[config.mk]
export PLATFORM = ihp-sg13g2
export DESIGN_NAME = accel_frame_sequencer
export DESIGN_NICKNAME = d
export VERILOG_FILES = /design/src/rtl/accel_pkg.sv /design/src/rtl/phase_watchdog.sv /design/src/rtl/accel_frame_sequencer.sv
export SDC_FILE = /design/constraint.sdc
export NUM_CORES = 1
export LEC_CHECK = 0
export BUFFER_PORTS_ARGS = -buffer_cell sg13g2_buf_2
export CAP_MARGIN = 10
export CORE_AREA = 18 18 127 130
export DETAILED_ROUTE_END_ITERATION = 8
export DIE_AREA = 0 0 145 148
export GPL_TIMING_DRIVEN = 0
export MAX_ROUTING_LAYER = Metal4
export PLACE_DENSITY = 0.86
export SYNTH_ARGS = -nofsm -noshare
export SYNTH_HDL_FRONTEND = slang
export SYNTH_SLANG_ARGS = --single-unit
[constraint.sdc]
create_clock -name clk -period 1.9 [get_ports clk]
set_input_delay 0.19 -clock clk [delete_from_list [all_inputs] [get_ports clk]]
set_output_delay 0.19 -clock clk [all_outputs]
set_load 0.02 [all_outputs]
[src/rtl/accel_pkg.sv]
// Shared encodings for the convolution accelerator frame sequencer:
// FSM states, shared image BRAM ownership codes and the default watchdog limit.
package accel_pkg;

   typedef enum logic [2:0] {
      ST_IDLE    = 3'd0,
      ST_CLR     = 3'd1,
      ST_LOAD_K  = 3'd2,
      ST_LOAD_I  = 3'd3,
      ST_COMPUTE = 3'd4,
      ST_READOUT = 3'd5,
      ST_DONE    = 3'd6,
      ST_ERROR   = 3'd7
   } state_e;

   typedef enum logic [1:0] {
      OWN_NONE  = 2'd0,
      OWN_ILOAD = 2'd1,
      OWN_CONV  = 2'd2,
      OWN_READ  = 2'd3
   } bram_owner_e;

   localparam logic [31:0] DEFAULT_TIMEOUT_CYCLES = 32'd500_000_000;

   function automatic logic is_phase_state(input state_e s);
      case (s)
         ST_LOAD_K, ST_LOAD_I, ST_COMPUTE, ST_READOUT: return 1'b1;
         default:                                      return 1'b0;
      endcase
   endfunction

   function automatic bram_owner_e owner_for(input state_e s);
      case (s)
         ST_LOAD_I:  return OWN_ILOAD;
         ST_COMPUTE: return OWN_CONV;
         ST_READOUT: return OWN_READ;
         default:    return OWN_NONE;
      endcase
   endfunction

endpackage

[src/rtl/phase_watchdog.sv]
// Loadable phase watchdog: counts enabled cycles since the last clear and flags
// expiry when the count reaches limit-1; a limit of zero disables expiry.
module phase_watchdog #(
   parameter int W = 32
) (
   input  logic         clk,
   input  logic         reset,
   input  logic         clear,
   input  logic         enable,
   input  logic [W-1:0] limit,
   output logic         expire
);

   localparam logic [W-1:0] ONE = W'(1);

   logic [W-1:0] count_q;
   logic [W-1:0] count_d;

   // next count: clear wins over increment
   always_comb begin
      count_d = count_q;
      if (clear) begin
         count_d = '0;
      end else if (enable) begin
         count_d = count_q + ONE;
      end else begin
         count_d = count_q;
      end
   end

   // count register
   always_ff @(posedge clk or posedge reset) begin
      if (reset) begin
         count_q <= '0;
      end else begin
         count_q <= count_d;
      end
   end

   assign expire = enable && (limit != '0) && (count_q == (limit - ONE));

endmodule

[src/rtl/accel_frame_sequencer.sv]
// Frame phase controller: clear, kernel load, image load, convolution and
// readout, with per-phase watchdog, abort handling and shared BRAM ownership.
module accel_frame_sequencer
   import accel_pkg::*;
#(
   parameter int                   TIMEOUT_W      = 32,
   parameter logic [TIMEOUT_W-1:0] TIMEOUT_CYCLES = TIMEOUT_W'(DEFAULT_TIMEOUT_CYCLES),
   parameter int                   FRAME_CNT_W    = 16
) (
   input  logic                   clk,
   input  logic                   reset,
   input  logic                   go,
   input  logic                   keep_kernel,
   input  logic                   abort,
   input  logic                   kload_done,
   input  logic                   iload_done,
   input  logic                   conv_done,
   input  logic                   read_done,
   output logic                   kload_start,
   output logic                   iload_start,
   output logic                   conv_start,
   output logic                   read_start,
   output logic                   eng_clear,
   output logic [1:0]             bram_owner,
   output logic [2:0]             phase,
   output logic                   busy,
   output logic                   frame_done,
   output logic                   error,
   output logic [FRAME_CNT_W-1:0] frame_count
);

   state_e state_q, state_d;
   logic   first_q, first_d;
   logic   skip_q, skip_d;
   logic   aborted_q, aborted_d;
   logic   kernel_valid_q, kernel_valid_d;
   logic   error_q, error_d;

   logic                   kload_start_q, kload_start_d;
   logic                   iload_start_q, iload_start_d;
   logic                   conv_start_q, conv_start_d;
   logic                   read_start_q, read_start_d;
   logic                   eng_clear_q, eng_clear_d;
   logic [1:0]             bram_owner_q, bram_owner_d;
   logic                   busy_q, busy_d;
   logic                   frame_done_q, frame_done_d;
   logic [FRAME_CNT_W-1:0] frame_count_q, frame_count_d;

   logic   eng_done_s;
   state_e next_phase_s;
   logic   entering_s;
   logic   wd_expire_s;

   assign entering_s = (state_d != state_q);

   phase_watchdog #(
      .W (TIMEOUT_W)
   ) u_watchdog (
      .clk    (clk),
      .reset  (reset),
      .clear  (entering_s),
      .enable (is_phase_state(state_q)),
      .limit  (TIMEOUT_CYCLES),
      .expire (wd_expire_s)
   );

   // done flag and successor of the current phase state
   always_comb begin
      eng_done_s   = 1'b0;
      next_phase_s = ST_IDLE;
      case (state_q)
         ST_LOAD_K: begin
            eng_done_s   = kload_done;
            next_phase_s = ST_LOAD_I;
         end
         ST_LOAD_I: begin
            eng_done_s   = iload_done;
            next_phase_s = ST_COMPUTE;
         end
         ST_COMPUTE: begin
            eng_done_s   = conv_done;
            next_phase_s = ST_READOUT;
         end
         ST_READOUT: begin
            eng_done_s   = read_done;
            next_phase_s = ST_DONE;
         end
         default: begin
            eng_done_s   = 1'b0;
            next_phase_s = ST_IDLE;
         end
      endcase
   end

   // next-state logic; abort outranks done, done outranks the watchdog
   always_comb begin
      state_d        = state_q;
      skip_d         = skip_q;
      aborted_d      = aborted_q;
      kernel_valid_d = kernel_valid_q;
      error_d        = error_q;
      case (state_q)
         ST_IDLE, ST_ERROR: begin
            if (go && !(state_q == ST_ERROR && abort)) begin
               skip_d    = keep_kernel & kernel_valid_q;
               error_d   = 1'b0;
               aborted_d = 1'b0;
               state_d   = ST_CLR;
            end else begin
               state_d = state_q;
            end
         end
         ST_CLR: begin
            if (first_q) begin
               state_d = ST_CLR;
            end else if (aborted_q) begin
               state_d = ST_IDLE;
            end else if (skip_q) begin
               state_d = ST_LOAD_I;
            end else begin
               state_d = ST_LOAD_K;
            end
         end
         ST_LOAD_K, ST_LOAD_I, ST_COMPUTE, ST_READOUT: begin
            // first cycle in a phase masks done flags left over from earlier work
            if (abort) begin
               state_d        = ST_CLR;
               aborted_d      = 1'b1;
               kernel_valid_d = (state_q == ST_LOAD_K) ? 1'b0 : kernel_valid_q;
            end else if (eng_done_s && !first_q) begin
               state_d        = next_phase_s;
               kernel_valid_d = (state_q == ST_LOAD_K) ? 1'b1 : kernel_valid_q;
            end else if (wd_expire_s) begin
               state_d        = ST_ERROR;
               error_d        = 1'b1;
               kernel_valid_d = (state_q == ST_LOAD_K) ? 1'b0 : kernel_valid_q;
            end else begin
               state_d = state_q;
            end
         end
         ST_DONE: begin
            state_d = ST_IDLE;
         end
         default: begin
            state_d = ST_IDLE;
         end
      endcase
   end

   // output values computed from the state being entered so they register on the same edge
   always_comb begin
      first_d       = entering_s;
      kload_start_d = entering_s && (state_d == ST_LOAD_K);
      iload_start_d = entering_s && (state_d == ST_LOAD_I);
      conv_start_d  = entering_s && (state_d == ST_COMPUTE);
      read_start_d  = entering_s && (state_d == ST_READOUT);
      eng_clear_d   = (state_d == ST_CLR) || (entering_s && (state_d == ST_ERROR));
      bram_owner_d  = owner_for(state_d);
      busy_d        = !((state_d == ST_IDLE) || (state_d == ST_ERROR));
      frame_done_d  = entering_s && (state_d == ST_DONE);
      if (frame_done_d) begin
         frame_count_d = frame_count_q + FRAME_CNT_W'(1);
      end else begin
         frame_count_d = frame_count_q;
      end
   end

   // state and output registers
   always_ff @(posedge clk or posedge reset) begin
      if (reset) begin
         state_q        <= ST_IDLE;
         first_q        <= 1'b0;
         skip_q         <= 1'b0;
         aborted_q      <= 1'b0;
         kernel_valid_q <= 1'b0;
         error_q        <= 1'b0;
         kload_start_q  <= 1'b0;
         iload_start_q  <= 1'b0;
         conv_start_q   <= 1'b0;
         read_start_q   <= 1'b0;
         eng_clear_q    <= 1'b0;
         bram_owner_q   <= OWN_NONE;
         busy_q         <= 1'b0;
         frame_done_q   <= 1'b0;
         frame_count_q  <= '0;
      end else begin
         state_q        <= state_d;
         first_q        <= first_d;
         skip_q         <= skip_d;
         aborted_q      <= aborted_d;
         kernel_valid_q <= kernel_valid_d;
         error_q        <= error_d;
         kload_start_q  <= kload_start_d;
         iload_start_q  <= iload_start_d;
         conv_start_q   <= conv_start_d;
         read_start_q   <= read_start_d;
         eng_clear_q    <= eng_clear_d;
         bram_owner_q   <= bram_owner_d;
         busy_q         <= busy_d;
         frame_done_q   <= frame_done_d;
         frame_count_q  <= frame_count_d;
      end
   end

   assign kload_start = kload_start_q;
   assign iload_start = iload_start_q;
   assign conv_start  = conv_start_q;
   assign read_start  = read_start_q;
   assign eng_clear   = eng_clear_q;
   assign bram_owner  = bram_owner_q;
   assign phase       = state_q;
   assign busy        = busy_q;
   assign frame_done  = frame_done_q;
   assign error       = error_q;
   assign frame_count = frame_count_q;

endmodule
[ihp-sg13g2_excerpts/config.mk]
# Some lines of ihp-sg13g2/config.mk
# The design's config.mk overrides what is set with ?=.
export DONT_USE_CELLS += \
sg13g2_lgcp_1 \
sg13g2_sighold \
sg13g2_slgcp_1 \
sg13g2_dfrbp_2
export MIN_ROUTING_LAYER    ?= Metal2
export MAX_ROUTING_LAYER    ?= Metal5
[ihp-sg13g2_excerpts/tech.lef]
# Some lines of ihp-sg13g2/lef/sg13g2_tech.lef
LAYER Metal2
  TYPE ROUTING ;
  DIRECTION VERTICAL ;
  PITCH 0.48 ;
  WIDTH 0.20 ;
END Metal2
LAYER Metal3
  TYPE ROUTING ;
  DIRECTION HORIZONTAL ;
  PITCH 0.42 ;
  WIDTH 0.20 ;
END Metal3
LAYER Metal4
  TYPE ROUTING ;
  DIRECTION VERTICAL ;
  PITCH 0.48 ;
  WIDTH 0.20 ;
END Metal4
LAYER Metal5
  TYPE ROUTING ;
  DIRECTION HORIZONTAL ;
  PITCH 0.42 ;
  WIDTH 0.20 ;
END Metal5
# Some lines of ihp-sg13g2/lef/sg13g2_stdcell.lef
SITE CoreSite
  CLASS CORE ;
  SIZE 0.48 BY 3.78 ;
END CoreSite
[ihp-sg13g2_excerpts/setRC.tcl]
# Some lines of ihp-sg13g2/setRC.tcl
# kohm/um and pF/um, for estimates until the routed wires are extracted.
set_layer_rc -layer Metal2 -resistance 2.53519E-03 -capacitance 1.69121E-04
set_layer_rc -layer Metal3 -resistance 1.54329E-03 -capacitance 1.82832E-04
set_layer_rc -layer Metal4 -resistance 6.31424E-04 -capacitance 1.66454E-04
set_layer_rc -layer Metal5 -resistance 6.84051E-04 -capacitance 8.57431E-05
set_wire_rc -signal -resistance 2.07259E-03 -capacitance 1.73072E-04
set_wire_rc -clock -resistance 2.48603E-03 -capacitance 1.44812E-04
[ihp-sg13g2_excerpts/cells.lib]
/* An excerpt, not the whole library; the values are those that the flow read. Cells: for some kinds
   of gate, the type with the most instances after synthesis of the first run. It also covers part
   of the worst setup path after synthesis of the first run. Delay tables are given for some arcs of
   that path. Other cells, attributes and tables are omitted. */
/* ihp-sg13g2/lib/sg13g2_stdcell_typ_1p20V_25C.lib */
library (sg13g2_stdcell_typ_1p20V_25C) {
  delay_model : table_lookup;
  capacitive_load_unit (1,pf);
  leakage_power_unit : "1pW";
  time_unit : "1ns";
  voltage_unit : "1V";
  input_threshold_pct_fall : 50;
  input_threshold_pct_rise : 50;
  nom_temperature : 25;
  nom_voltage : 1.2;
  output_threshold_pct_fall : 50;
  output_threshold_pct_rise : 50;
  slew_lower_threshold_pct_fall : 20;
  slew_lower_threshold_pct_rise : 20;
  slew_upper_threshold_pct_fall : 80;
  slew_upper_threshold_pct_rise : 80;
  operating_conditions (sg13g2_stdcell_typ_1p20V_25C) {
    process : 1;
    temperature : 25;
    voltage : 1.2;
  }
  lu_table_template (TIMING_DELAY_7x7ds1) {
    variable_1 : input_net_transition;
    variable_2 : total_output_net_capacitance;
  }
  cell (sg13g2_and4_1) {
    area : 14.5152;
    pin (X) {
      direction : "output";
      function : "(A*B*C*D)";
      timing () {
        related_pin : "C";
        timing_sense : positive_unate;
        timing_type : combinational;
        cell_rise (TIMING_DELAY_7x7ds1) {
          index_1 ("0.0186, 0.0966, 0.174, 0.3294, 0.6408, 1.263, 2.5074");
          index_2 ("0.001, 0.0234, 0.039, 0.0648, 0.108, 0.18, 0.3");
          values ( \
            "0.135677, 0.218892, 0.264012, 0.336482, 0.456441, 0.65585, 0.988265", \
            "0.163985, 0.247489, 0.292928, 0.36531, 0.48539, 0.684994, 1.01794", \
            "0.185561, 0.270213, 0.315775, 0.388469, 0.508559, 0.708161, 1.04128", \
            "0.219531, 0.307341, 0.353256, 0.42628, 0.546785, 0.74646, 1.07889", \
            "0.270197, 0.363509, 0.410133, 0.483019, 0.603446, 0.803371, 1.13614", \
            "0.337828, 0.445484, 0.495133, 0.56716, 0.688023, 0.887675, 1.21953", \
            "0.431613, 0.562597, 0.6174, 0.694354, 0.817206, 1.01706, 1.35046" \
          );
        }
      }
    }
    pin (A) {
      direction : "input";
      capacitance : 0.00236977;
    }
    pin (B) {
      direction : "input";
      capacitance : 0.00249579;
    }
    pin (C) {
      direction : "input";
      capacitance : 0.00249119;
    }
    pin (D) {
      direction : "input";
      capacitance : 0.00249915;
    }
  }
  cell (sg13g2_dfrbpq_1) {
    area : 48.9888;
    cell_leakage_power : 510.516;
    pin (Q) {
      direction : "output";
      function : "IQ";
    }
    pin (CLK) {
      direction : "input";
      capacitance : 0.00276968;
    }
    pin (D) {
      direction : "input";
      capacitance : 0.00141962;
    }
    pin (RESET_B) {
      direction : "input";
      capacitance : 0.00508666;
    }
    ff (IQ,IQN) {
      clear : "RESET_B'";
      clocked_on : "CLK";
      next_state : "D";
    }
  }
  cell (sg13g2_nand2_1) {
    area : 7.2576;
    cell_leakage_power : 81.2456;
    pin (Y) {
      direction : "output";
      function : "!(A*B)";
    }
    pin (A) {
      direction : "input";
      capacitance : 0.00288593;
    }
    pin (B) {
      direction : "input";
      capacitance : 0.00297812;
    }
  }
  cell (sg13g2_nand2b_2) {
    area : 14.5152;
    pin (Y) {
      direction : "output";
      function : "!(!A_N*B)";
      timing () {
        related_pin : "B";
        timing_sense : negative_unate;
        timing_type : combinational;
        cell_fall (TIMING_DELAY_7x7ds1) {
          index_1 ("0.0186, 0.0966, 0.174, 0.3294, 0.6408, 1.263, 2.5074");
          index_2 ("0.001, 0.0468, 0.078, 0.1296, 0.216, 0.36, 0.6");
          values ( \
            "0.0274965, 0.129096, 0.195818, 0.305778, 0.489816, 0.795967, 1.30659", \
            "0.0485484, 0.170376, 0.237851, 0.348011, 0.532262, 0.838785, 1.34963", \
            "0.0602434, 0.206255, 0.277839, 0.389677, 0.573805, 0.880281, 1.39175", \
            "0.0761152, 0.262702, 0.346226, 0.467526, 0.655995, 0.963397, 1.47363", \
            "0.099079, 0.347005, 0.453088, 0.598841, 0.810331, 1.13004, 1.64208", \
            "0.131598, 0.468002, 0.607383, 0.796731, 1.05601, 1.42521, 1.97253", \
            "0.178514, 0.631787, 0.824381, 1.07649, 1.41881, 1.88333, 2.53376" \
          );
        }
      }
    }
    pin (A_N) {
      direction : "input";
      capacitance : 0.00219968;
    }
    pin (B) {
      direction : "input";
      capacitance : 0.00561566;
    }
  }
  cell (sg13g2_nor2_1) {
    area : 7.2576;
    cell_leakage_power : 82.9235;
    pin (Y) {
      direction : "output";
      function : "!(A+B)";
    }
    pin (A) {
      direction : "input";
      capacitance : 0.00304068;
    }
    pin (B) {
      direction : "input";
      capacitance : 0.00291906;
    }
  }
}
# Yosys cells after proc, flatten, opt, wreduce, memory -nomap -nowiden

Index checks and enable logic that the tools add are counted.

Bits of input ports: 9
Output and inout bits: 29
Flip-flop bits (word level): 65
Word-level logic and storage cells: 93

$add $sub $neg: 2
Eq/ne operators: 22
Mux-type cells: 26
Bitwise gates (word level): 1
Reductions and logical operators: 26

Operator list:

| kind                                                                    | number |
|---|---|
| 32-bit 2-to-1 mux                                                       | 2 |
| 32-bit by 1-bit adder with 32-bit output, second input constant         | 1 |
| 32-bit by 29-bit equality test with 1-bit output, second input constant | 1 |
| 3-bit equality test, second input constant                              | 8 |
| 3-bit case mux with 4 select lines                                      | 2 |
| 16-bit by 1-bit adder with 16-bit output, second input constant         | 1 |
| 3-bit by 2-bit equality test with 1-bit output, second input constant   | 4 |
| 1-bit 2-to-1 mux                                                        | 12 |
| 3-bit 2-to-1 mux                                                        | 4 |
| 1-bit logical AND                                                       | 10 |
| 2-bit != test, second input constant                                    | 4 |
| 3-bit by 1-bit equality test with 1-bit output, second input constant   | 2 |
| 3-bit zero test                                                         | 2 |
| 2-bit case mux with 3 select lines                                      | 1 |
| 3-bit AND reduction                                                     | 2 |
| 5-bit AND reduction                                                     | 1 |
| 2-bit 2-to-1 mux                                                        | 2 |
| 1-bit case mux with 2 select lines                                      | 2 |
| 1-bit case mux with 4 select lines                                      | 1 |
| 2-bit nonzero test                                                      | 2 |
| 4-bit OR reduction                                                      | 1 |
| 1-bit zero test                                                         | 3 |
| 3-bit != test                                                           | 1 |
| 3-bit != test, second input constant                                    | 1 |
| 6 further kinds                                                         | 7 |

# Logic depth before layout (Yosys ltp)

Gate-level depths: netlist of the first run.

Depth after elaboration: 11
Depth in mapped cells: 10
Depth with buffers taken out: 7

# By module

From an unflattened synthesis of the first run, not the netlist that was laid out.

Cell total of the unflattened synthesis: 507
Area, all modules: 7914.2 um^2

By module, submodules not included:

| module                | area an instance (um^2) | sequential area each (um^2) | cells each | instances |
|---|---|---|---|---|
| phase_watchdog        | 4468.8                  | 1567.6                      | 300        | 1 |
| accel_frame_sequencer | 3445.4                  | 1616.6                      | 207        | 1 |

# Least setup slack after synthesis of the first run

Ideal clock, no wire load.

Path kind: register to register
From: register state_q[1] (netlist: phase[1])
To: register frame_count_q[3] (netlist: frame_count[3])
Data arrival time: 1.487 ns
Data required time: 1.769 ns
Path slack: 0.282 ns
Cell stages (with the launch flop): 10
Clock period less this slack: 1.618 ns
Path buffers: 2
Library setup time: 0.131 ns
Path through: dfrbpq_1 buf_8 xor2_1 and4_1 nand2b_2 o21ai_1 nand4_1 buf_4 nor4_1 xnor2_1

Word-level cells in the longest chain between the ends: 10
Elaborated cells on any way between the ends: 26
Classes of those cells: eq/ne (9); mux (8); reduce/logical (9)

RTL lines:

| item                                                                                         | RTL line                                                                   | source |
|---|---|---|
| start: declaration                                                                           | accel_frame_sequencer.sv:32                                                | `state_e state_q, state_d;` |
| start signal: assignment                                                                     | accel_frame_sequencer.sv:187                                               | `state_q <= state_d;` |
| 3-bit by 2-bit equality test with 1-bit output / 3-bit equality test (equally long branches) | accel_pkg.sv:26, accel_frame_sequencer.sv:71, accel_frame_sequencer.sv:102 |  |
| 4-bit OR reduction                                                                           | accel_pkg.sv:26, accel_frame_sequencer.sv:102                              |  |
| 1-bit 2-to-1 mux                                                                             | accel_pkg.sv:26                                                            | `case (s)` |
| 1-bit logical AND                                                                            | phase_watchdog.sv:40                                                       | `assign expire = enable && (limit != '0) && (count_q == (limit - ONE));` |
| 3-bit 2-to-1 mux                                                                             | accel_frame_sequencer.sv:133                                               | `end else if (wd_expire_s) begin` |
| 3-bit 2-to-1 mux                                                                             | accel_frame_sequencer.sv:130                                               | `end else if (eng_done_s && !first_q) begin` |
| 3-bit 2-to-1 mux                                                                             | accel_frame_sequencer.sv:126                                               | `if (abort) begin` |
| 3-bit case mux with 4 select lines                                                           | accel_frame_sequencer.sv:102                                               | `case (state_q)` |
| 3-bit != test / 3-bit equality test (equally long branches)                                  | accel_frame_sequencer.sv:54, accel_frame_sequencer.sv:160                  |  |
| 1-bit logical AND (*)                                                                        | accel_frame_sequencer.sv:160                                               | `frame_done_d = entering_s && (state_d == ST_DONE);` |
| end signal: assignment                                                                       | accel_frame_sequencer.sv:201                                               | `frame_count_q <= frame_count_d;` |
| end: declaration                                                                             | accel_frame_sequencer.sv:47                                                | `logic [FRAME_CNT_W-1:0] frame_count_q, frame_count_d;` |

Every way passes the cells marked *; elsewhere a longest branch is shown, timed or not.
A chain may end at the register's enable or synchronous reset.

# Final worst setup path of the first run

From: register u_watchdog.count_q[20]
To: register frame_count_q[6] (netlist: frame_count[6])

Word-level cells in the longest chain between the ends: 8
Elaborated cells on any way between the ends: 9
Classes of those cells: eq/ne (3); mux (4); reduce/logical (2)

RTL lines:

| item                                                        | RTL line                                                  | source |
|---|---|---|
| start: declaration                                          | phase_watchdog.sv:16                                      | `logic [W-1:0] count_q;` |
| start signal: assignment                                    | phase_watchdog.sv:36                                      | `count_q <= count_d;` |
| 32-bit by 29-bit equality test with 1-bit output (*)        | phase_watchdog.sv:40                                      |  |
| 1-bit logical AND (*)                                       | phase_watchdog.sv:40                                      |  |
| 3-bit 2-to-1 mux (*)                                        | accel_frame_sequencer.sv:133                              |  |
| 3-bit 2-to-1 mux (*)                                        | accel_frame_sequencer.sv:130                              |  |
| 3-bit 2-to-1 mux (*)                                        | accel_frame_sequencer.sv:126                              |  |
| 3-bit case mux with 4 select lines (*)                      | accel_frame_sequencer.sv:102                              |  |
| 3-bit != test / 3-bit equality test (equally long branches) | accel_frame_sequencer.sv:54, accel_frame_sequencer.sv:160 |  |
| 1-bit logical AND (*)                                       | accel_frame_sequencer.sv:160                              |  |

Marks and branches as above.

# Use of the excerpt's cells after synthesis of the first run

Instances and area:

| cell                          | number | area of all instances (um^2) |
|---|---|---|
| dfrbpq_1                      | 65     | 3184.3 |
| nor2_1                        | 52     | 377.4 |
| nand2_1                       | 33     | 239.5 |
| and4_1                        | 9      | 130.6 |
| nand2b_2                      | 1      | 14.5 |
| types not in the excerpt (28) | 214    | 2433.0 |
| all cells                     | 374    | 6379.3 |

# Slew, load and delay along the worst setup path after synthesis of the first run

Ideal clock, no wire load.

Path kind: register to register
Clock arrival at the launching flip-flop: 0.0000 ns

Arc by arc:

| cell     | arc      | edges        | input slew (ns) | fanout | load capacitance (pF) | arc delay (ns) |
|---|---|---|---|---|---|---|
| dfrbpq_1 | CLK -> Q | rise -> rise | 0.0000          | 2      | 0.0287                | 0.2272 |
| buf_8    | A -> X   | rise -> rise | 0.1244          | 10     | 0.0327                | 0.1152 |
| xor2_1   | A -> X   | rise -> rise | 0.0343          | 4      | 0.0113                | 0.1405 |
| and4_1   | C -> X   | rise -> rise | 0.1213          | 4      | 0.0170                | 0.2310 |
| nand2b_2 | B -> Y   | rise -> fall | 0.0928          | 8      | 0.0250                | 0.1109 |
| o21ai_1  | A1 -> Y  | fall -> rise | 0.0948          | 2      | 0.0057                | 0.1282 |
| nand4_1  | C -> Y   | rise -> fall | 0.1199          | 1      | 0.0036                | 0.1312 |
| buf_4    | A -> X   | fall -> fall | 0.0920          | 9      | 0.0461                | 0.1294 |
| nor4_1   | C -> Y   | fall -> rise | 0.0508          | 1      | 0.0051                | 0.1566 |
| xnor2_1  | B -> Y   | rise -> rise | 0.1534          | 1      | 0.0014                | 0.1172 |

Data arrival time: 1.4875 ns
Data required time: 1.7694 ns
Path slack: 0.2819 ns

==> reports/qor_table.md, run 1 <==
| Group | Metric | Value |
|:---|:---|:---|
| outcome | Run status | complete, but fails checks |
| outcome | Violations in the final reports | max-fanout violations |
| flow run | Max cap viols | 0 |
| critical path | Arrival time at the worst endpoint | 2090 ps |
| grt | Total congestion overflow after global routing | 0 |
| floorplan | DIE AREA | 0.0215 mm^2 |
| synth | Mapped Nets | 383 |
| placed design | Half-perimeter wire length of the detailed placement result | 8650 um |
| critical path | Ordered list of cells on the worst path | nor4_1 -> nor2b_1 -> nand4_1 -> buf_2 -> o21ai_1 -> nand4_1 -> buf_4 -> buf_16 -> buf_16 -> buf_16 -> nor3_2 -> xnor2_1 |
| drt | Routed len/inst | 25.4 um |
| critical path | CP max-delay cell | nor4_1 |
| synth | Most common flop cell mapped by yosys | dfrbpq_1 |
| layout | Share of cells above drive strength 1 | 21.0% |
| drt | DR vias | 3087 |
| grt | Via count of the first global-routing pass | 2968 |
| power and ir drop | IR Drop Worst-Case VDD | 5450 uV |
| sta | Final total negative setup slack | 0 ps |
| power and ir drop | Power Dens Cells | 538 mW/mm^2 |
| power and ir drop | Switching power share of the total | 25.5% |
| layout | Sequential Area | 0.00319 mm^2 |
| drt | Overall routed net length | 12300 um |
| synth | Most area-consuming cells after synthesis | dfrbpq_1 (50%), nor2_1 (5.9%), xor2_1 (5.9%) |
| drt | Metal2 routed wirelength after detailed routing | 6880 um |
| critical path | Critical path required time | 2100 ps |
| synth | Area leader, netlist | dfrbpq_1 |
| power and ir drop | Part of the power in combinational logic | 25.7% |
| layout | Fill cell total of the finished layout | 562 |
| sta | Pins Over Slew Limit | 0 |
| grt | Tot GR Track Use | 10.9% |
| drt | Antenna viol nets, final | 0 |
| sta | Hold violation total from the final report | 0 |
| power and ir drop | Switching power of the nets | 1.06 mW |
| synth | Library cell with the highest instance count after synthesis | dfrbpq_1 |
| power and ir drop | Share of total power in sequential cells | 48.7% |
| floorplan | Total number of placement rows | 29 |
| synth | Mean area per synthesized cell | 17.1 um^2 |
| sta | Final worst path period need | 1890 ps |
| drt | DRC violation count after routing | 0 |
| power and ir drop | Final total power | 4.14 mW |
| sta | Worst slew margin relative to its limit | 89.6% |
| synth | Number of flip-flops and latches in the synthesized netlist | 65 |
| synth | Portion of the post-synthesis area used by sequential elements | 49.9% |
| clocking | Clock-pin slew on the worst setup and hold paths | 30 ps |
| power and ir drop | Share of total power in the clock network | 25.6% |
| critical path | Category of the most critical setup path | reg2reg |
| sta | Number of max-fanout violations in the final report | 1 |
| critical path | Highest net fanout along the worst path | 8 |
| grt | Antenna violations before repair | 0 |
| synth | Cell count after synthesis | 374 |
| drt | First-pass iteration count of the detailed router | 4 |
| clocking | Clock tree sinks | 65 |
| layout | Area taken by multi-input logic gates | 0.00292 mm^2 |
| layout | Growth of design area from synthesis to finish | 20.6% |
| floorplan | Die outline height | 148 um |
| placed design | Routability congestion estimate from global placement | 0.627 |
| sta | Final Setup Violations | 0 |
| clocking | Number of buffers inserted during clock tree synthesis | 17 |
| synth | Number of synthesis warnings | 1 |
| layout | Final-stage net count | 481 |
| power and ir drop | Static Leak | 314 nW |
| placed design | IO Port Bufs | 37 |
| critical path | CP dominant cell by count | buf_16 |
| drt | Top routing layer in use | Metal4 |
| drt | Wire length on Metal4 | 806 um |
| grt | Maximum number of pins on one net before global-route repair | 17 |
| synth | Top cell type's share of synthesized area | 49.9% |
| clocking | Clock network latency to the later pin of the worst-skew pair | 330 ps |
| sta | RSZ-0062 raised after global routing | yes |
| synth | Unique cell type count in the Yosys netlist | 33 |
| drt | Vias/cell | 6.36 |
| floorplan | Num ports | 38 |
| sta | Final setup skew | 9.07 ps |
| synth | Mapped cell area | 0.00638 mm^2 |
| clocking | Clock tree from TritonCTS | built |
| clocking | H-tree depth reported by CTS | 4 |
| clocking | CTS Root Cell | buf_4 |
| grt | Global-route wire length before repair | 19100 um |
| critical path | Crit end category | flip-flop |
| floorplan | Count of inserted tapcells | 0 |
| layout | Antenna diode instance count | 0 |
| power and ir drop | P_int | 3.08 mW |
| critical path | Critical path's largest stage delay | 230 ps |
| drt | WL Metal3 | 4640 um |
| critical path | Critical path launch point type | flip-flop |
| drt | Iteration-0 DRC Markers | 295 |
| floorplan | Die width | 145 um |
| clocking | Largest buffer count on any clock path | 2 |
| hold path | Class of the most critical hold timing path | in2reg |
| floorplan | Starting utilization of the core area | 53.6% |
| synth | Synth top cells by count | dfrbpq_1 (65), nor2_1 (52), nand2_1 (33), xor2_1 (26), xnor2_1 (23) |
| floorplan | Placeable core region | 0.0119 mm^2 |
| clocking | Post-cts hold buffer count | 0 |
| sta | Transition time at the pin with the least slew margin | 260 ps |
| sta | Period utilisation layout | 99.4% |
| sta | Highest clock rate | 530 MHz |
[placed cells by master, fill, tap and decap left out, types with 5 or more instances in the layout]
master | netlist | layout
nand3b_1 | 6 | 6
xor2_1 | 26 | 26
nor3_2 | 8 | 8
dfrbpq_1 | 65 | 61
and3_1 | 6 | 6
o21ai_1 | 17 | 17
nand4_1 | 12 | 12
buf_2 | 6 | 48
inv_1 | 21 | 36
nor2_1 | 52 | 51
nand2_1 | 33 | 32
nor3_1 | 12 | 12
buf_4 | 1 | 6
buf_8 | 1 | 20
nor4_2 | 5 | 5
nor4_1 | 6 | 6
buf_1 | 7 | 35
a21oi_1 | 12 | 8
xnor2_1 | 23 | 23
and4_1 | 9 | 8
and2_1 | 6 | 6
nand2b_1 | 7 | 7
nand3_1 | 9 | 9
[critical path, delay by kind of cell (launching register included)]
family | cells | cell delay [ps]
buffers and inverters | 5 | 470
xor gates and xnor gates | 1 | 120
DFF | 1 | 220
AOI/OAI and AO/OA | 1 | 110
and+or+nand+nor | 5 | 840
[cell type report]
class / instances / area share [%]
Sequential cell: 65 / 41.5
Multi-Input combinational cell: 272 / 38.0
Timing Repair Buffer: 80 / 10.1
Clock buffer: 17 / 5.09
Buffer: 15 / 2.81
Inverter: 21 / 1.49
Clock inverter: 15 / 1.06
[metrics by stage]
stage | instance area [um^2] | hold WS [ps] | setup slack (ps) | util [%] | cells
2_1_floorplan | 6380 | 260 | 282 | - | 374
3_3_place_gp | 6720 | 267 | -37.1 | 56.5 | 411
3_5_place_dp | 6890 | 268 | -492 | 57.9 | 435
4_1_cts | 7480 | 34.0 | 0.0633 | 62.9 | 477
5_1_grt | 7690 | 23.5 | -131 | 64.7 | 485
6_report | 7690 | 39.6 | 12.3 | 64.7 | 485
[path summary, 6_finish.rpt]
| check | from | endpoint | slack [ps] | cells after the start |
|---|---|---|---|---|
| max | u_watchdog.count_q[20] | frame_count[6] | 10 | 12 |
| min | keep_kernel | skip_q | 40 | 3 |
| max reg2reg | u_watchdog.count_q[20] | frame_count[6] | 10 | 12 |
| min reg2reg | frame_count[15] | frame_count[15] | 280 | 1 |
| max in group asynchronous | reset | u_watchdog.count_q[14] | 1170 | 5 |
| min in group asynchronous | reset | frame_count[9] | 330 | 4 |
[routing by layer]
metal / vias up / global-route usage [%]
Metal3: 134 / 10.7
Metal4: 0 / 0.462
Metal2: 1420 / 21.8
Metal5: - / -
Metal1: 1533 / -
[repair_timing]
| action | in CTS | in global routing |
|---|---|---|
| endpoints found under the setup margin | 55 | 52 |
| setup buffers | 10 | 10 |
| pin swaps | 6 | 21 |
| resized for setup | 13 | 22 |
[logic make-up (layout without fill, tap and decap cells)]
kind of cell / count (synthesis) / count (layout) / share of synthesized area (%)
mux: 2 / 2 / 0.569
flops: 65 / 65 / 49.9
compound gates: 38 / 38 / 5.86
simple gates: 183 / 183 / 27.8
buf+inv: 37 / 148 / 4.75
xor+xnor: 49 / 49 / 11.1
[state kept, by name, summed over array words and instances (netlist names)]
| signal | count |
|---|---|
| frame_done | 1 |
| u_watchdog.count_q | 32 |
| error | 1 |
| kernel_valid_q | 1 |
| kload_start | 1 |
| busy | 1 |
| frame_count | 16 |
| first_q | 1 |
| aborted_q | 1 |
| conv_start | 1 |
| iload_start | 1 |
| skip_q | 1 |
| phase | 3 |
| bram_owner | 2 |
| eng_clear | 1 |
| read_start | 1 |
[power by group through the flow]
stage	clock network, mW	logic, mW	registers [mW]
after floorplan	0	0.592	2.05
after global placement	0	0.804	2.04
after detailed placement	0	0.891	2.03
after CTS	1.08	0.921	2.01
after global routing	1.14	1.15	2.02
final	1.06	1.06	2.02
Power figures use the tool's default switching activity.
==> run 2, diff against run 1 <==
Settings changed: GPL_TIMING_DRIVEN 0 to not set.
==> run 2 against run 1 <==
  * The flow still finishes with violations (max-fanout violations)
  * Utilization decreased by 2.5 points
  * Largest power group unchanged
  * Clock skew decreased by 3.4 ps
  * Worst setup slack improved by 110 ps
  * Combinational power shrank 19%
  * First-iteration DRC count fell by 8.8%
  * Cell area is 3.9% lower
  * Global-route usage decreased by 0.43 points
  * Critical path depth shrank 1
  * Critical path type unchanged
  * Count of clock-buffer cells in the layout unchanged
==> reports/qor_table.md, run 2 (synthesis gave the netlist of run 1 again) <==
| Group | Metric | Value | Change |
|:---|:---|:---|:---|
| clocking | Clock network latency to the later pin of the worst-skew pair | 340 ps | about the same |
| layout | Area taken by multi-input logic gates | 0.00290 mm^2 | -0.62% |
| layout | Number of flip-flops in the largest register | 32 | unchanged |
| drt | Antenna viol nets, final | 0 | unchanged |
| layout | Number of standard cells in the layout, taps in and fillers out | 475 | -2.1% |
| layout | Biggest register | u_watchdog.count_q |  |
| sta | Final total negative setup slack | 0 ps | unchanged |
| clocking | Clock tree sinks | 65 | unchanged |
| floorplan | Starting utilization of the core area | 53.6% | unchanged |
| power and ir drop | Final total power | 3.95 mW | -4.6% |
| layout | Most common library cell in the layout ignoring fill and taps | dfrbpq_1 |  |
| sta | Highest clock rate | 562 MHz | +6.0% |
| floorplan | Placeable core region | 0.0119 mm^2 | unchanged |
| drt | First-pass iteration count of the detailed router | 5 | +1 |
| drt | Vias/cell | 6.39 | +0.39% |
| critical path | CP max-delay cell | dfrbpq_2 |  |
| sta | Period utilisation layout | 93.7% | -5.6 points |
| sta | Hold slack | 33.5 ps | -6.02 ps |
| flow run | Max cap viols | 0 | unchanged |
| critical path | Highest net fanout along the worst path | 7 | -1 |
| sta | Number of max-fanout violations in the final report | 1 | unchanged |
| hold path | Class of the most critical hold timing path | in2reg |  |
| grt | Global-route wire length before repair | 18400 um | -3.2% |
| critical path | Ordered list of cells on the worst path | nand4_1 -> buf_2 -> nor4_2 -> nand4_1 -> buf_2 -> o21ai_1 -> nand4_1 -> buf_4 -> buf_1 -> nor3_1 -> xor2_1 |  |
| critical path | Worst reg2reg startpoint | u_watchdog.count_q[27] |  |
| drt | Routed len/inst | 23.8 um | -6.6% |
| layout | Final-stage net count | 471 | -2.1% |
| drt | Iteration-0 DRC Markers | 269 | -8.8% |
| grt | Via count of the first global-routing pass | 2975 | +0.24% |
| placed design | Number of instances in the placed design | 435 | unchanged |
| outcome | Violations in the final reports | max-fanout violations |  |
| drt | Overall routed net length | 11300 um | -8.5% |
| grt | Total congestion overflow after global routing | 0 | unchanged |
| sta | Final setup skew | 5.68 ps | -3.39 ps |
| floorplan | Die outline height | 148 um | unchanged |
| critical path | Critical path launch point type | flip-flop |  |
| floorplan | Count of inserted tapcells | 0 | unchanged |
| layout | Antenna diode instance count | 0 | unchanged |
| sta | Final Setup Violations | 0 | unchanged |
| power and ir drop | IR Drop Worst-Case VDD | 5370 uV | -1.4% |
| floorplan | Die width | 145 um | unchanged |
| grt | Maximum number of pins on one net before global-route repair | 17 | unchanged |
| sta | Final worst path period need | 1780 ps | -107 ps |
| drt | DRC violation count after routing | 0 | unchanged |
| clocking | Largest buffer count on any clock path | 2 | unchanged |
| power and ir drop | Power Dens Cells | 534 mW/mm^2 | -0.72% |
| critical path | Category of the most critical setup path | reg2reg |  |
| critical path | Critical path required time | 2110 ps | about the same |
| floorplan | DIE AREA | 0.0215 mm^2 | unchanged |
| floorplan | Total number of placement rows | 29 | unchanged |
| layout | Sequential Area | 0.00319 mm^2 | unchanged |
| clocking | Clock-pin slew on the worst setup and hold paths | 40 ps | about the same |
| clocking | Clock tree from TritonCTS | built |  |
| floorplan | Num ports | 38 | unchanged |
| layout | Most frequent cells in the layout | dfrbpq_1 (61), nor2_1 (51), buf_2 (43) |  |
| placed design | Half-perimeter wire length of the detailed placement result | 8290 um | -4.1% |
| sta | Worst slew margin relative to its limit | 89.7% | about the same |
| hold path | Hold wc startpoint | keep_kernel |  |
| grt | Tot GR Track Use | 10.5% | -0.43 points |
| critical path | CP dominant cell by count | nand4_1 |  |
| layout | Growth of design area from synthesis to finish | 15.9% |  |
| sta | Hold violation total from the final report | 0 | unchanged |
| sta | Pins Over Slew Limit | 0 | unchanged |
| critical path | Arrival time at the worst endpoint | 1990 ps | -100 ps |
| clocking | CTS Root Cell | buf_4 |  |
| layout | Fill cell total of the finished layout | 620 | +10% |
| clocking | H-tree depth reported by CTS | 4 | unchanged |
| power and ir drop | Static Leak | 316 nW | +0.78% |
| outcome | Run status | complete, but fails checks |  |
| clocking | Number of buffers inserted during clock tree synthesis | 17 | unchanged |
| critical path | Critical path's largest stage delay | 200 ps | -30 ps |
| placed design | IO Port Bufs | 37 | unchanged |
| critical path | Crit end category | flip-flop |  |
| placed design | Routability congestion estimate from global placement | 0.635 | +1.3% |
| grt | Antenna violations before repair | 0 | unchanged |
| layout | Share of cells above drive strength 1 | 17.5% | -3.6 points |
| sta | Transition time at the pin with the least slew margin | 259 ps | -0.930 ps |
| critical path | Critical path origin | u_watchdog.count_q[27] |  |
| drt | DR vias | 3035 | -1.7% |
## run 2: area by class of cell
cell class,instances,share of cell area [%]
Clock buffer,17,5.30
Clock inverter,15,1.10
Inverter,21,1.55
Multi-Input combinational cell,272,39.3
Sequential cell,65,43.2
Timing Repair Buffer,85,9.60
## run 2: stage by stage
step / worst slack, ps / utilization (%) / area (um^2)
floorplan: 282 / - / 6380
global placement: 165 / 57.4 / 6830
detailed placement: 29.3 / 57.4 / 6830
CTS: 31.1 / 61.5 / 7310
global route: -27.7 / 62.2 / 7390
finish: 120 / 62.2 / 7390
## run 2: final timing paths
kind / slack (ps) / cells after the start / endpoint
max: 120 / 11 / frame_count[14]
min: 30 / 3 / skip_q
max reg2reg: 120 / 11 / frame_count[14]
min reg2reg: 280 / 1 / frame_count[15]
max in group asynchronous: 1320 / 4 / u_watchdog.count_q[4]
min in group asynchronous: 300 / 3 / u_watchdog.count_q[10]
## run 2: where the power goes
part / internal [mW] / switching, mW / total, mW
Combinational: 0.297 / 0.562 / 0.859
Clock: 0.658 / 0.415 / 1.07
Sequential: 1.97 / 0.0491 / 2.02
Total: 2.93 / 1.03 / 3.95
## run 2: routing by layer
metal   vias to the layer above  GRT usage [%]  wire [um]
Metal4                        0          0.132        441
Metal2                     1417           20.6       6270
Metal5                        -              -          0
Metal3                      103           10.7       4570
Metal1                     1515              -          -
## run 2: timing repair
action / CTS / global route
setup buffers: 1 / 7
resized for setup: 0 / 10
pin swaps: 1 / 10
hold buffers: 0 / 0
setup endpoints to repair: 1 / 20
## run 2: critical path, delay by kind of cell (launching register included)
family          cells  cell delay, ps
flops               1             200
xor+xnor            1             140
simple gates        5             720
buf+inv             4             450
compound gates      1             140
